File: src/rtl/bp_pkg.sv
// bp_pkg: shared types and helpers for the local-history branch predictor.
//   bp_state_e : table-init / running state of the predictor
//   sat_inc    : saturating increment of a counter of width w (w <= 4)
//   sat_dec    : saturating decrement (floors at 0)
//   lht_index  : LHT index from a PC (word-aligned slice above bit 1)
package bp_pkg;

  typedef enum logic {BP_INIT, BP_RUN} bp_state_e;

  // Widest counter the helpers handle.
  localparam int unsigned BP_CTR_MAX_W = 4;

  function automatic logic [BP_CTR_MAX_W-1:0] sat_inc(input logic [BP_CTR_MAX_W-1:0] c,
                                                      input int unsigned w);
    logic [BP_CTR_MAX_W-1:0] mx;
    mx = BP_CTR_MAX_W'((5'd1 << w) - 5'd1);
    return (c >= mx) ? mx : c + 4'd1;
  endfunction

  function automatic logic [BP_CTR_MAX_W-1:0] sat_dec(input logic [BP_CTR_MAX_W-1:0] c,
                                                      input int unsigned w);
    // Width is irrelevant for the floor, kept for a symmetric call site.
    logic [BP_CTR_MAX_W-1:0] unused_w;
    unused_w = BP_CTR_MAX_W'(w);
    return (c == '0 || unused_w == '0) ? '0 : c - 4'd1;
  endfunction

  function automatic logic [31:0] lht_index(input logic [63:0] pc, input int unsigned idx_w);
    return 32'((pc >> 2) & ((64'd1 << idx_w) - 64'd1));
  endfunction

endpackage

File: src/rtl/bp_sat_ctr_next.sv
// bp_sat_ctr_next: next value of a saturating 2-level-predictor counter.
//   c_i     : current counter
//   taken_i : resolved outcome (1 = increment, 0 = decrement)
//   c_o     : saturated next counter
module bp_sat_ctr_next
  import bp_pkg::*;
#(
  parameter int CTR_W = 2
) (
  input  logic [CTR_W-1:0] c_i,
  input  logic             taken_i,
  output logic [CTR_W-1:0] c_o
);

  logic [BP_CTR_MAX_W-1:0] c_ext;

  assign c_ext = BP_CTR_MAX_W'(c_i);

  always_comb begin
    c_o = CTR_W'(sat_dec(c_ext, CTR_W));
    if (taken_i) c_o = CTR_W'(sat_inc(c_ext, CTR_W));
  end

endmodule

File: src/rtl/local_hist_pred_p.sv
// local_hist_pred_p: two-level local-history branch predictor.
//   PC slice -> LHT history register -> PHT saturating counter -> prediction.
// Ports:
//   clk, rst        : clock, synchronous active-high reset
//   fetch_pc / pred : fetch-stage lookup, pred=1 means taken (combinational)
//   upd_valid/pc/taken : resolved branch, accepted once ready is high
//   ready           : tables initialised after the post-reset sweep
// Optional macro BP_FETCH_BYPASS_EN: fetch lookup also sees the update
// currently pending in the write stage, one cycle earlier than the array.
module local_hist_pred_p
  import bp_pkg::*;
#(
  parameter int PC_W      = 32,
  parameter int LHT_IDX_W = 3,
  parameter int HIST_W    = 3,
  parameter int CTR_W     = 2,
  parameter int CTR_INIT  = 2**CTR_W - 1
) (
  input  logic            clk,
  input  logic            rst,
  input  logic [PC_W-1:0] fetch_pc,
  output logic            pred,
  input  logic            upd_valid,
  input  logic [PC_W-1:0] upd_pc,
  input  logic            upd_taken,
  output logic            ready
);

  localparam int LHT_N   = 2**LHT_IDX_W;
  localparam int PHT_N   = 2**HIST_W;
  localparam int SWEEP_N = (LHT_N > PHT_N) ? LHT_N : PHT_N;
  localparam int PTR_W   = $clog2(SWEEP_N) + 1;
  localparam logic [CTR_W-1:0] CTR_INIT_V = CTR_W'(CTR_INIT);

  bp_state_e        state_q;
  logic [PTR_W-1:0] ptr_q;
  logic             ready_q;

  logic [HIST_W-1:0] lht_q [LHT_N];
  logic [CTR_W-1:0]  pht_q [PHT_N];

  // Update stage U: old history/counter of the branch, written next cycle.
  logic                 u_vld_q;
  logic [LHT_IDX_W-1:0] u_idx_q;
  logic [HIST_W-1:0]    u_hist_q;
  logic [CTR_W-1:0]     u_ctr_q;
  logic                 u_taken_q;
  logic [HIST_W-1:0]    u_nhist;
  logic [CTR_W-1:0]     u_nctr;

  logic [LHT_IDX_W-1:0] up_idx, f_idx;
  logic [HIST_W-1:0]    up_hist, f_hist;
  logic [CTR_W-1:0]     up_ctr, f_ctr;

  // Outcome shifts in at the MSB.
  assign u_nhist = (u_hist_q >> 1) | (HIST_W'(u_taken_q) << (HIST_W-1));

  bp_sat_ctr_next #(.CTR_W(CTR_W)) u_ctr_next (
    .c_i     (u_ctr_q),
    .taken_i (u_taken_q),
    .c_o     (u_nctr)
  );

  assign up_idx = LHT_IDX_W'(lht_index(64'(upd_pc), LHT_IDX_W));
  assign f_idx  = LHT_IDX_W'(lht_index(64'(fetch_pc), LHT_IDX_W));

  // Read-after-write forwarding so back-to-back updates serialise exactly.
  always_comb begin
    up_hist = lht_q[up_idx];
    if (u_vld_q && u_idx_q == up_idx) up_hist = u_nhist;
    up_ctr = pht_q[up_hist];
    if (u_vld_q && u_hist_q == up_hist) up_ctr = u_nctr;
  end

  always_comb begin
    f_hist = lht_q[f_idx];
`ifdef BP_FETCH_BYPASS_EN
    if (u_vld_q && u_idx_q == f_idx) f_hist = u_nhist;
`endif
    f_ctr = pht_q[f_hist];
`ifdef BP_FETCH_BYPASS_EN
    if (u_vld_q && u_hist_q == f_hist) f_ctr = u_nctr;
`endif
  end

  assign pred  = (state_q == BP_RUN) ? f_ctr[CTR_W-1] : CTR_INIT_V[CTR_W-1];
  assign ready = ready_q;

  always_ff @(posedge clk) begin
    if (rst) begin
      state_q <= BP_INIT;
      ptr_q   <= '0;
      ready_q <= 1'b0;
      u_vld_q <= 1'b0;
    end else begin
      u_vld_q <= 1'b0;
      case (state_q)
        BP_INIT: begin
          ptr_q <= ptr_q + 1'b1;
          if (ptr_q == PTR_W'(SWEEP_N-1)) begin
            state_q <= BP_RUN;
            ready_q <= 1'b1;
          end
        end
        BP_RUN:  u_vld_q <= upd_valid;
        default: state_q <= BP_INIT;
      endcase
    end
  end

  always_ff @(posedge clk) begin
    if (upd_valid) begin
      u_idx_q   <= up_idx;
      u_hist_q  <= up_hist;
      u_ctr_q   <= up_ctr;
      u_taken_q <= upd_taken;
    end
  end

  // Tables carry no reset; the sweep initialises them. A write pending
  // when rst arrives is dropped.
  always_ff @(posedge clk) begin
    if (!rst) begin
      if (state_q == BP_INIT) begin
        if (ptr_q < PTR_W'(LHT_N)) lht_q[ptr_q[LHT_IDX_W-1:0]] <= '0;
        if (ptr_q < PTR_W'(PHT_N)) pht_q[ptr_q[HIST_W-1:0]]    <= CTR_INIT_V;
      end else if (u_vld_q) begin
        lht_q[u_idx_q]  <= u_nhist;
        pht_q[u_hist_q] <= u_nctr;
      end
    end
  end

endmodule

File: config.mk
export PLATFORM = ihp-sg13g2
export DESIGN_NAME = local_hist_pred_p
export DESIGN_NICKNAME = d
export VERILOG_FILES = /design/src/rtl/bp_pkg.sv /design/src/rtl/bp_sat_ctr_next.sv /design/src/rtl/local_hist_pred_p.sv
export SDC_FILE = /design/constraint.sdc
export NUM_CORES = 1
export LEC_CHECK = 0
export BUFFER_PORTS_ARGS = -buffer_cell sg13g2_buf_1
export CORE_UTILIZATION = 25
export DETAILED_ROUTE_END_ITERATION = 8
export PLACE_DENSITY = 0.46
export SLEW_MARGIN = 40
export SYNTH_ARGS = -nofsm -noshare
export SYNTH_HDL_FRONTEND = slang
export SYNTH_SLANG_ARGS = --single-unit
File: constraint.sdc
create_clock -name clk -period 3.4 [get_ports clk]
set_input_delay 0.51 -clock clk [delete_from_list [all_inputs] [get_ports clk]]
set_output_delay 0.51 -clock clk [all_outputs]
set_load 0.1 [all_outputs]
==> results.json, run 1 <==
{
  "ys_seq_area_share_pct": 48.6,
  "metal4WireLength_um": 73,
  "ios": 70,
  "grt_pass1_wl_mm": 14.9,
  "clock_sinks": 56,
  "min_path_type": "register to register",
  "fillers": 1480,
  "numCtsBuffers": 9,
  "synthCells": 266,
  "holdWs_ns": 0.277,
  "max_freq_ghz": 0.397,
  "worst_pin_slew_ns": 0.422,
  "relSlewSlack_pct": 83.2,
  "seqCellArea_um2": 2740,
  "via_per_inst": 6.21,
  "worstPathMaxFanout": 6,
  "drive_gt1_share_pct": 5.37,
  "rsz0062_at_grt": "no",
  "status": "completed",
  "grt-ovfl-total": 0,
  "antenna_found_initial": 0,
  "drc": 0,
  "worstPathArrival_ns": 2.01,
  "antenna_cells": 0,
  "fin_setup_tns_ns": 0,
  "port_buffers": 11,
  "maxCapViolations": 0,
  "cts_resized": 0,
  "drv_fanout": 0,
  "yosysWarnings": 1,
  "syn_area_um2": 5650,
  "cts-root-buf": "buf_8",
  "place.gp.congestion": 0.464,
  "path_class": "primary input to output port",
  "routed-wl-metal3_mm": 4.58,
  "initial_core_util_pct": 25.6,
  "fp.dieH_um": 185,
  "ir_drop_mv": 3.26,
  "htreeDepth": 3,
  "synth-seq-cells": 56,
  "final-hold-violation-count": 0,
  "clkLatencyLatePin_ns": 0.18,
  "cts.clk_slew.worst_paths_ns": 0.03,
  "synth_cell_type_count": 30,
  "first_pass_iters": 4,
  "maxSlewViolCount": 0,
  "layout_common_cells": "56 x dfrbpq_1, 56 x tiehi, 35 x mux2_1",
  "grt_usage_pct": 3.97,
  "crit_path_end_kind": "output port",
  "avgSynthCellArea_um2": 21.2,
  "routedWlPerCell_um": 27.8,
  "fin_area_um2": 6190,
  "coreArea_um2": 22100,
  "grt_pass1_vias": 2242,
  "finalCritPeriodShare_pct": 74.1,
  "clock_path_buffers": 2,
  "wl_metal2_mm": 4.67,
  "multiInputGateArea_um2": 2670,
  "fin_nets": 405,
  "die_width_um": 185,
  "dieArea_um2": 34300,
  "holdBufCountCts": 0,
  "cts_tree": "done",
  "p_leak_nw": 1020,
  "cellPowerDensity_nw_per_um2": 231,
  "first_iter_violations": 109,
  "postPlaceCellArea_um2": 5980,
  "start_kind": "primary input",
  "drt-total-wl_mm": 9.32,
  "period_needed_ns": 2.52,
  "num_vias": 2080,
  "grt_max_degree": 9,
  "taps": 0,
  "worstPathRequired_ns": 2.89,
  "post-dp-hpwl_mm": 7.26,
  "syn_to_final_growth_pct": 9.64,
  "final-setup-viol-count": 0,
  "postCtsSetupRepairBufs": 0,
  "fin_worst_skew_ns": 0.00208,
  "ant_nets": 0,
  "rows": 39
}
==> per-layer routing <==
metal	global-route usage, %	share of wire, %	vias up
Metal5	0	0	-
Metal4	0	0.78	0
Metal3	7.17	49	12
Metal2	8.85	50	967
Metal1	-	-	1101
==> worst max-delay path: stages <==
cell	delay (ns)
buf_1	0.26
mux4_1	0.31
mux2_1	0.17
mux4_1	0.22
mux2_1	0.10
nand2b_1	0.08
buf_1	0.35
==> final cells by class <==
type                    count  share of cell area, %
tie cells                  56                   6.56
multi-input cells         191                   43.2
inverters                   6                  0.527
clock buffers               9                   3.43
repair buffers             17                   1.99
flip-flops and latches     56                   44.3
==> registers in the layout, indices dropped and copies added (netlist names) <==
name / count
lht_q: 24
pht_q: 16
ptr_q: 4
ready: 1
state_q: 1
u_ctr_q: 2
u_hist_q: 3
u_idx_q: 3
u_taken_q: 1
u_vld_q: 1
==> cells in the mapped netlist <==
cell	number	share of area [%]
dfrbpq_1	56	49
mux2_1	35	11
nand2_1	29	3.7
o21ai_1	27	4.3
mux4_1	18	12
nor2_1	11	1.4
a21oi_1	10	1.6
nand2b_1	9	1.4
and2_1	7	1.1
mux2_2	7	2.5
inv_1	6	0.58
or2_1	6	0.96
buf_1	5	0.64
nor3_1	5	0.80
xnor2_1	5	1.3
nor2b_1	4	0.64
xor2_1	4	1.0
buf_8	3	1.3
nand3_1	3	0.48
nand3b_1	3	0.67
a221oi_1	2	0.51
buf_4	2	0.51
or3_1	2	0.45
and3_1	1	0.22
and4_2	1	0.29
buf_16	1	0.80
buf_2	1	0.16
nand4_1	1	0.19
nor3_2	1	0.29
tiehi	1	0.13
==> where the power goes <==
part	total, W	switching [W]	internal [W]
Clock	0.000351	0.000155	0.000195
Combinational	0.000107	0.0000425	0.0000643
Sequential	0.000973	0.0000262	0.000946
==> final timing paths <==
path                                   from    endpoint  slack [ns]  cells after the start
worst max-delay path            fetch_pc[4]        pred        0.88                      7
worst min-delay path                  ready       ready        0.28                      2
worst max register to register   u_idx_q[1]  u_ctr_q[0]        1.69                      7
worst min register to register        ready       ready        0.28                      2
==> cells by family after synthesis <==
group	after synthesis	synth area share, %
XOR/XNOR	9	2.31
AND/OR/NAND/NOR	83	12.7
buffers and inverters	18	3.95
flip-flops	56	48.6
AO/OA/AOI/OAI	39	6.46
other	1	0.128
multiplexers	60	25.9
==> stage by stage <==
stage / power, W / setup slack [ns] / std cells / util [%]
2_1_floorplan: 0.00107 / 0.979 / 321 / -
3_3_place_gp: 0.00109 / 0.862 / 326 / 27.1
3_5_place_dp: 0.00109 / 0.852 / 326 / 27.1
4_1_cts: 0.00145 / 0.858 / 335 / 28.0
5_1_grt: 0.00149 / 0.796 / 335 / 28.0
6_report: 0.00143 / 0.880 / 335 / 28.0
Note: power is estimated with default switching activity, not from simulation.
==> run 2: changes to the inputs <==
==> constraint.sdc (replaced) <==
create_clock -name clk -period 2.4 [get_ports clk]
set_input_delay 0.36 -clock clk [delete_from_list [all_inputs] [get_ports clk]]
set_output_delay 0.36 -clock clk [all_outputs]
set_load 0.1 [all_outputs]
==> results.json, run 2 (synthesis gave the netlist of run 1 again) <==
{
  "place_inst": 329,
  "maxSlewViolCount": 0,
  "grt-ovfl-total": 0,
  "clkLatencyLatePin_ns": 0.18,
  "r2r-start": "u_idx_q[1]",
  "cts.clk_slew.worst_paths_ns": 0.03,
  "antenna_cells": 0,
  "ios": 70,
  "clock_path_buffers": 2,
  "largest_register_ffs": 24,
  "grt_pass1_wl_mm": 15.1,
  "min_path_type": "register to register",
  "holdBufCountCts": 0,
  "metal4WireLength_um": 127,
  "syn_to_final_growth_pct": 10.2,
  "cts_resized": 0,
  "clkPwrFrac_pct": 24.8,
  "worstPathRequired_ns": 2.04,
  "ant_nets": 0,
  "worstPathArrival_ns": 1.68,
  "clock_sinks": 56,
  "routed-wl-metal3_mm": 4.67,
  "cellPowerDensity_nw_per_um2": 327,
  "taps": 0,
  "final-hold-violation-count": 0,
  "numCtsBuffers": 9,
  "hold_start": "ready",
  "post-dp-hpwl_mm": 7.42,
  "drc": 0,
  "htreeDepth": 3,
  "ir_drop_mv": 2.18,
  "seqPwrFrac_pct": 67.7,
  "rsz0062_at_grt": "no",
  "grt_usage_pct": 4.10,
  "fin_setup_tns_ns": 0,
  "max_freq_ghz": 0.489,
  "maxCapViolations": 0,
  "fin_worst_skew_ns": 0.00268,
  "final-setup-viol-count": 0,
  "antenna_found_initial": 0,
  "grt_max_degree": 9,
  "crit_start": "fetch_pc[4]",
  "via_per_inst": 6.04,
  "drive_gt1_share_pct": 5.62,
  "dieArea_um2": 34300,
  "top_register": "lht_q",
  "grt_pass1_vias": 2187,
  "p_leak_nw": 1020,
  "cp_slowest_cell": "mux4_1",
  "switching_share_pct": 16.1,
  "regToRegSetupSlack_ns": 0.80,
  "cts_tree": "done",
  "coreArea_um2": 22100,
  "fin_nets": 408,
  "num_vias": 2043,
  "worstPathMaxFanout": 6,
  "first_iter_violations": 108,
  "layout_common_cells": "56 x dfrbpq_1, 56 x tiehi, 35 x mux2_1",
  "port_buffers": 11,
  "routedWlPerCell_um": 28.4,
  "largestRegisters": "lht_q (24), pht_q (16), ptr_q (4)",
  "critPathMaxStageDelay_ns": 0.31,
  "die_width_um": 185,
  "fin_cells": 338,
  "first_pass_iters": 4,
  "rows": 39,
  "reg2reg_to": "u_ctr_q[0]",
  "start_kind": "primary input",
  "finalCritPeriodShare_pct": 85.1,
  "relSlewSlack_pct": 82.2,
  "initial_core_util_pct": 25.6,
  "reg2reg_depth": 7,
  "drv_fanout": 0,
  "crit_path_end_kind": "output port",
  "path_cells": "buf_1, mux4_1, mux2_1, mux4_1, mux2_1, nand2b_1, buf_4",
  "power_frac_comb_pct": 7.5,
  "cts-root-buf": "buf_8",
  "wl_metal2_mm": 4.80,
  "p_switching_w": 0.000327,
  "fp.dieH_um": 185,
  "path_class": "primary input to output port",
  "period_needed_ns": 2.04,
  "worst_pin_slew_ns": 0.446,
  "internal-power_w": 0.00171,
  "drt-total-wl_mm": 9.60,
  "status": "completed",
  "min_to": "ready",
  "postCtsSetupRepairBufs": 0,
  "hold_path_depth": 2,
  "place.gp.congestion": 0.465
}
==> run 2: cell count changes in the layout (fill, tap and decap cells not counted) <==
| cell | before | now |
|---|---|---|
| buf_4 | 0 | 1 |
| buf_1 | 17 | 19 |
==> run 2: how the worst max path moves through the flow <==
| stage | endpoint | slack [ns] | cells after the start |
|---|---|---|---|
| floorplan | pred | 0.28 | 6 |
| global placement | pred | 0.32 | 7 |
| detailed placement | pred | 0.33 | 7 |
| CTS | pred | 0.33 | 7 |
| global route | pred | 0.27 | 7 |
| finish | pred | 0.36 | 7 |
==> run 2: power groups by stage <==
stage | Combinational (W) | Sequential (W) | Clock, W
2_1_floorplan | 0.000135 | 0.00138 | 0
5_1_grt | 0.000169 | 0.00139 | 0.000558
3_5_place_dp | 0.000152 | 0.00139 | 0
6_report | 0.000152 | 0.00138 | 0.000505
3_3_place_gp | 0.000152 | 0.00139 | 0
4_1_cts | 0.000153 | 0.00138 | 0.000526
==> run 2: stage by stage <==
stage | cell area (um^2) | power [W] | setup slack (ns) | hold slack (ns) | util, %
CTS | 6220 | 0.00206 | 0.333 | 0.285 | 28.2
global placement | 6010 | 0.00154 | 0.320 | 0.271 | 27.2
finish | 6220 | 0.00204 | 0.357 | 0.285 | 28.2
global route | 6220 | 0.00211 | 0.269 | 0.301 | 28.2
detailed placement | 6010 | 0.00154 | 0.335 | 0.275 | 27.2
floorplan | 6050 | 0.00151 | 0.279 | 0.272 | -
==> run 2: cell type report <==
cell class	instances	area [um^2]
fillers	1473	15900
tie cells	56	406
flip-flops and latches	56	2740
inverters	6	32.7
repair buffers	20	152
multi-input cells	191	2670
clock buffers	9	212
==> run 2: layer usage <==
metal | global-route usage, % | up-vias | share of wire, %
Metal2 | 9.27 | 903 | 50
Metal1 | - | 1108 | -
Metal3 | 7.28 | 32 | 49
Metal4 | 0 | 0 | 1.3
Metal5 | 0 | - | 0
==> run 2: critical path: cells and delay by family <==
family | cells | cell delay, ns
mux | 4 | 0.81
buf+inv | 2 | 0.43
simple gates | 1 | 0.08
==> run 3: changes to the inputs <==
--- a/config.mk
+++ b/config.mk
@@ -6,9 +6,11 @@
 export NUM_CORES = 1
 export LEC_CHECK = 0
 export BUFFER_PORTS_ARGS = -buffer_cell sg13g2_buf_1
+export CORE_MARGIN = 20
 export CORE_UTILIZATION = 25
 export DETAILED_ROUTE_END_ITERATION = 8
 export PLACE_DENSITY = 0.46
+export RECOVER_POWER = 50
 export SLEW_MARGIN = 40
 export SYNTH_ARGS = -nofsm -noshare
 export SYNTH_HDL_FRONTEND = slang
==> constraint.sdc (replaced) <==
create_clock -name clk -period 2 [get_ports clk]
set_input_delay 0.3 -clock clk [delete_from_list [all_inputs] [get_ports clk]]
set_output_delay 0.3 -clock clk [all_outputs]
set_load 0.1 [all_outputs]
==> results.json, run 3 (synthesis gave the netlist of run 1 again) <==
{
  "place_inst": 331,
  "cts_resized": 0,
  "hold_path_depth": 2,
  "grt_usage_pct": 3.84,
  "holdBufCountCts": 0,
  "first_iter_violations": 73,
  "clkLatencyLatePin_ns": 0.18,
  "cellPowerDensity_nw_per_um2": 391,
  "fin_total_pwr_w": 0.00245,
  "worstPathMaxFanout": 5,
  "place.gp.congestion": 0.475,
  "via_per_inst": 6.15,
  "dieArea_um2": 36200,
  "ir_drop_mv": 5.57,
  "maxCapViolations": 0,
  "clock_path_buffers": 2,
  "reg2reg_depth": 8,
  "postPlaceCellArea_um2": 6050,
  "postCtsSetupRepairBufs": 0,
  "path_class": "primary input to output port",
  "ios": 70,
  "top_register": "lht_q",
  "fin_worst_skew_ns": 0.00406,
  "r2r-start": "u_idx_q[2]",
  "grt_pass1_wl_mm": 15.2,
  "status": "completed",
  "routedWlPerCell_um": 28.8,
  "fin_cells": 340,
  "largestRegisters": "lht_q (24), pht_q (16), ptr_q (4)",
  "post-dp-hpwl_mm": 7.53,
  "max_freq_ghz": 0.536,
  "drv_fanout": 0,
  "grt_max_degree": 9,
  "p_leak_nw": 1010,
  "period_needed_ns": 1.86,
  "reg2reg_to": "u_ctr_q[1]",
  "coreArea_um2": 22100,
  "grt_pass1_vias": 2226,
  "num_vias": 2092,
  "crit_path_end_kind": "output port",
  "fin_setup_tns_ns": 0,
  "relSlewSlack_pct": 82.2,
  "fp.dieH_um": 190,
  "rows": 39,
  "worst_pin_slew_ns": 0.445,
  "numCtsBuffers": 9,
  "fillers": 1485,
  "min_path_type": "register to register",
  "clock_sinks": 56,
  "port_buffers": 11,
  "cts-root-buf": "buf_8",
  "maxSlewViolCount": 0,
  "drt-total-wl_mm": 9.81,
  "start_kind": "primary input",
  "initial_core_util_pct": 25.6,
  "drive_gt1_share_pct": 5.88,
  "crit_start": "fetch_pc[4]",
  "rsz0062_at_grt": "no",
  "ant_nets": 0,
  "syn_to_final_growth_pct": 10.6,
  "final-hold-violation-count": 0,
  "finalCritPeriodShare_pct": 93.2,
  "taps": 0,
  "regToRegSetupSlack_ns": 0.34,
  "first_pass_iters": 4,
  "worstPathArrival_ns": 1.56,
  "antenna_cells": 0,
  "cts.clk_slew.worst_paths_ns": 0.03,
  "holdWs_ns": 0.294,
  "largest_register_ffs": 24,
  "fin_area_um2": 6250,
  "cts_tree": "done",
  "htreeDepth": 3,
  "die_width_um": 190,
  "fin_nets": 410,
  "final-setup-viol-count": 0,
  "grt-ovfl-total": 0,
  "crit_end": "pred",
  "layout_common_cells": "56 x dfrbpq_1, 56 x tiehi, 37 x mux2_1",
  "worstPathRequired_ns": 1.70,
  "drc": 0,
  "antenna_found_initial": 0
}
-- run 3: cell count changes in the layout (fill, tap and decap cells not counted), sizes merged --
cell  delta
buf      +2
-- run 3: power breakdown --
group          internal (W)  switching [W]  total, W
Clock              0.000331       0.000275  0.000607
Sequential          0.00161      0.0000460   0.00165
Combinational      0.000110      0.0000736  0.000184
Total               0.00205       0.000394   0.00245
-- run 3: layer usage --
layer   track usage (%)  wire length (um)  share of wire (%)
Metal5                0                 0                  0
Metal4                0               172                1.8
Metal3             6.59              4630                 47
Metal2             9.03              5010                 51
-- run 3: worst min-delay path by stage --
stage	endpoint	slack, ns	start
after floorplan	lht_q[6][0]	0.27	lht_q[6][0]
after global placement	ready	0.27	ready
after detailed placement	ready	0.28	ready
after CTS	ready	0.29	ready
after global routing	u_taken_q	0.30	upd_taken
final	ready	0.29	ready
-- run 3: cell type report --
| cell class | count | area [um^2] | share of cell area, % |
|---|---|---|---|
| clock buffers | 9 | 212 | 3.40 |
| flip-flops and latches | 56 | 2740 | 43.9 |
| inverters | 6 | 32.7 | 0.523 |
| tie cells | 56 | 406 | 6.51 |
| repair buffers | 22 | 181 | 2.90 |
| multi-input cells | 191 | 2670 | 42.8 |
-- run 3: through the flow --
| stage | worst slack [ns] | utilization, % |
|---|---|---|
| 2_1_floorplan | 0.105 | - |
| 3_3_place_gp | 0.119 | 27.4 |
| 3_5_place_dp | 0.111 | 27.4 |
| 4_1_cts | 0.109 | 28.4 |
| 5_1_grt | 0.0479 | 28.3 |
| 6_report | 0.136 | 28.3 |
-- run 3: critical path, cell delays in order --
cell,delay [ns]
buf_1,0.19
buf_1,0.18
mux4_1,0.24
nor2b_1,0.07
a21oi_1,0.11
mux2_1,0.20
nand2b_1,0.12
buf_8,0.14
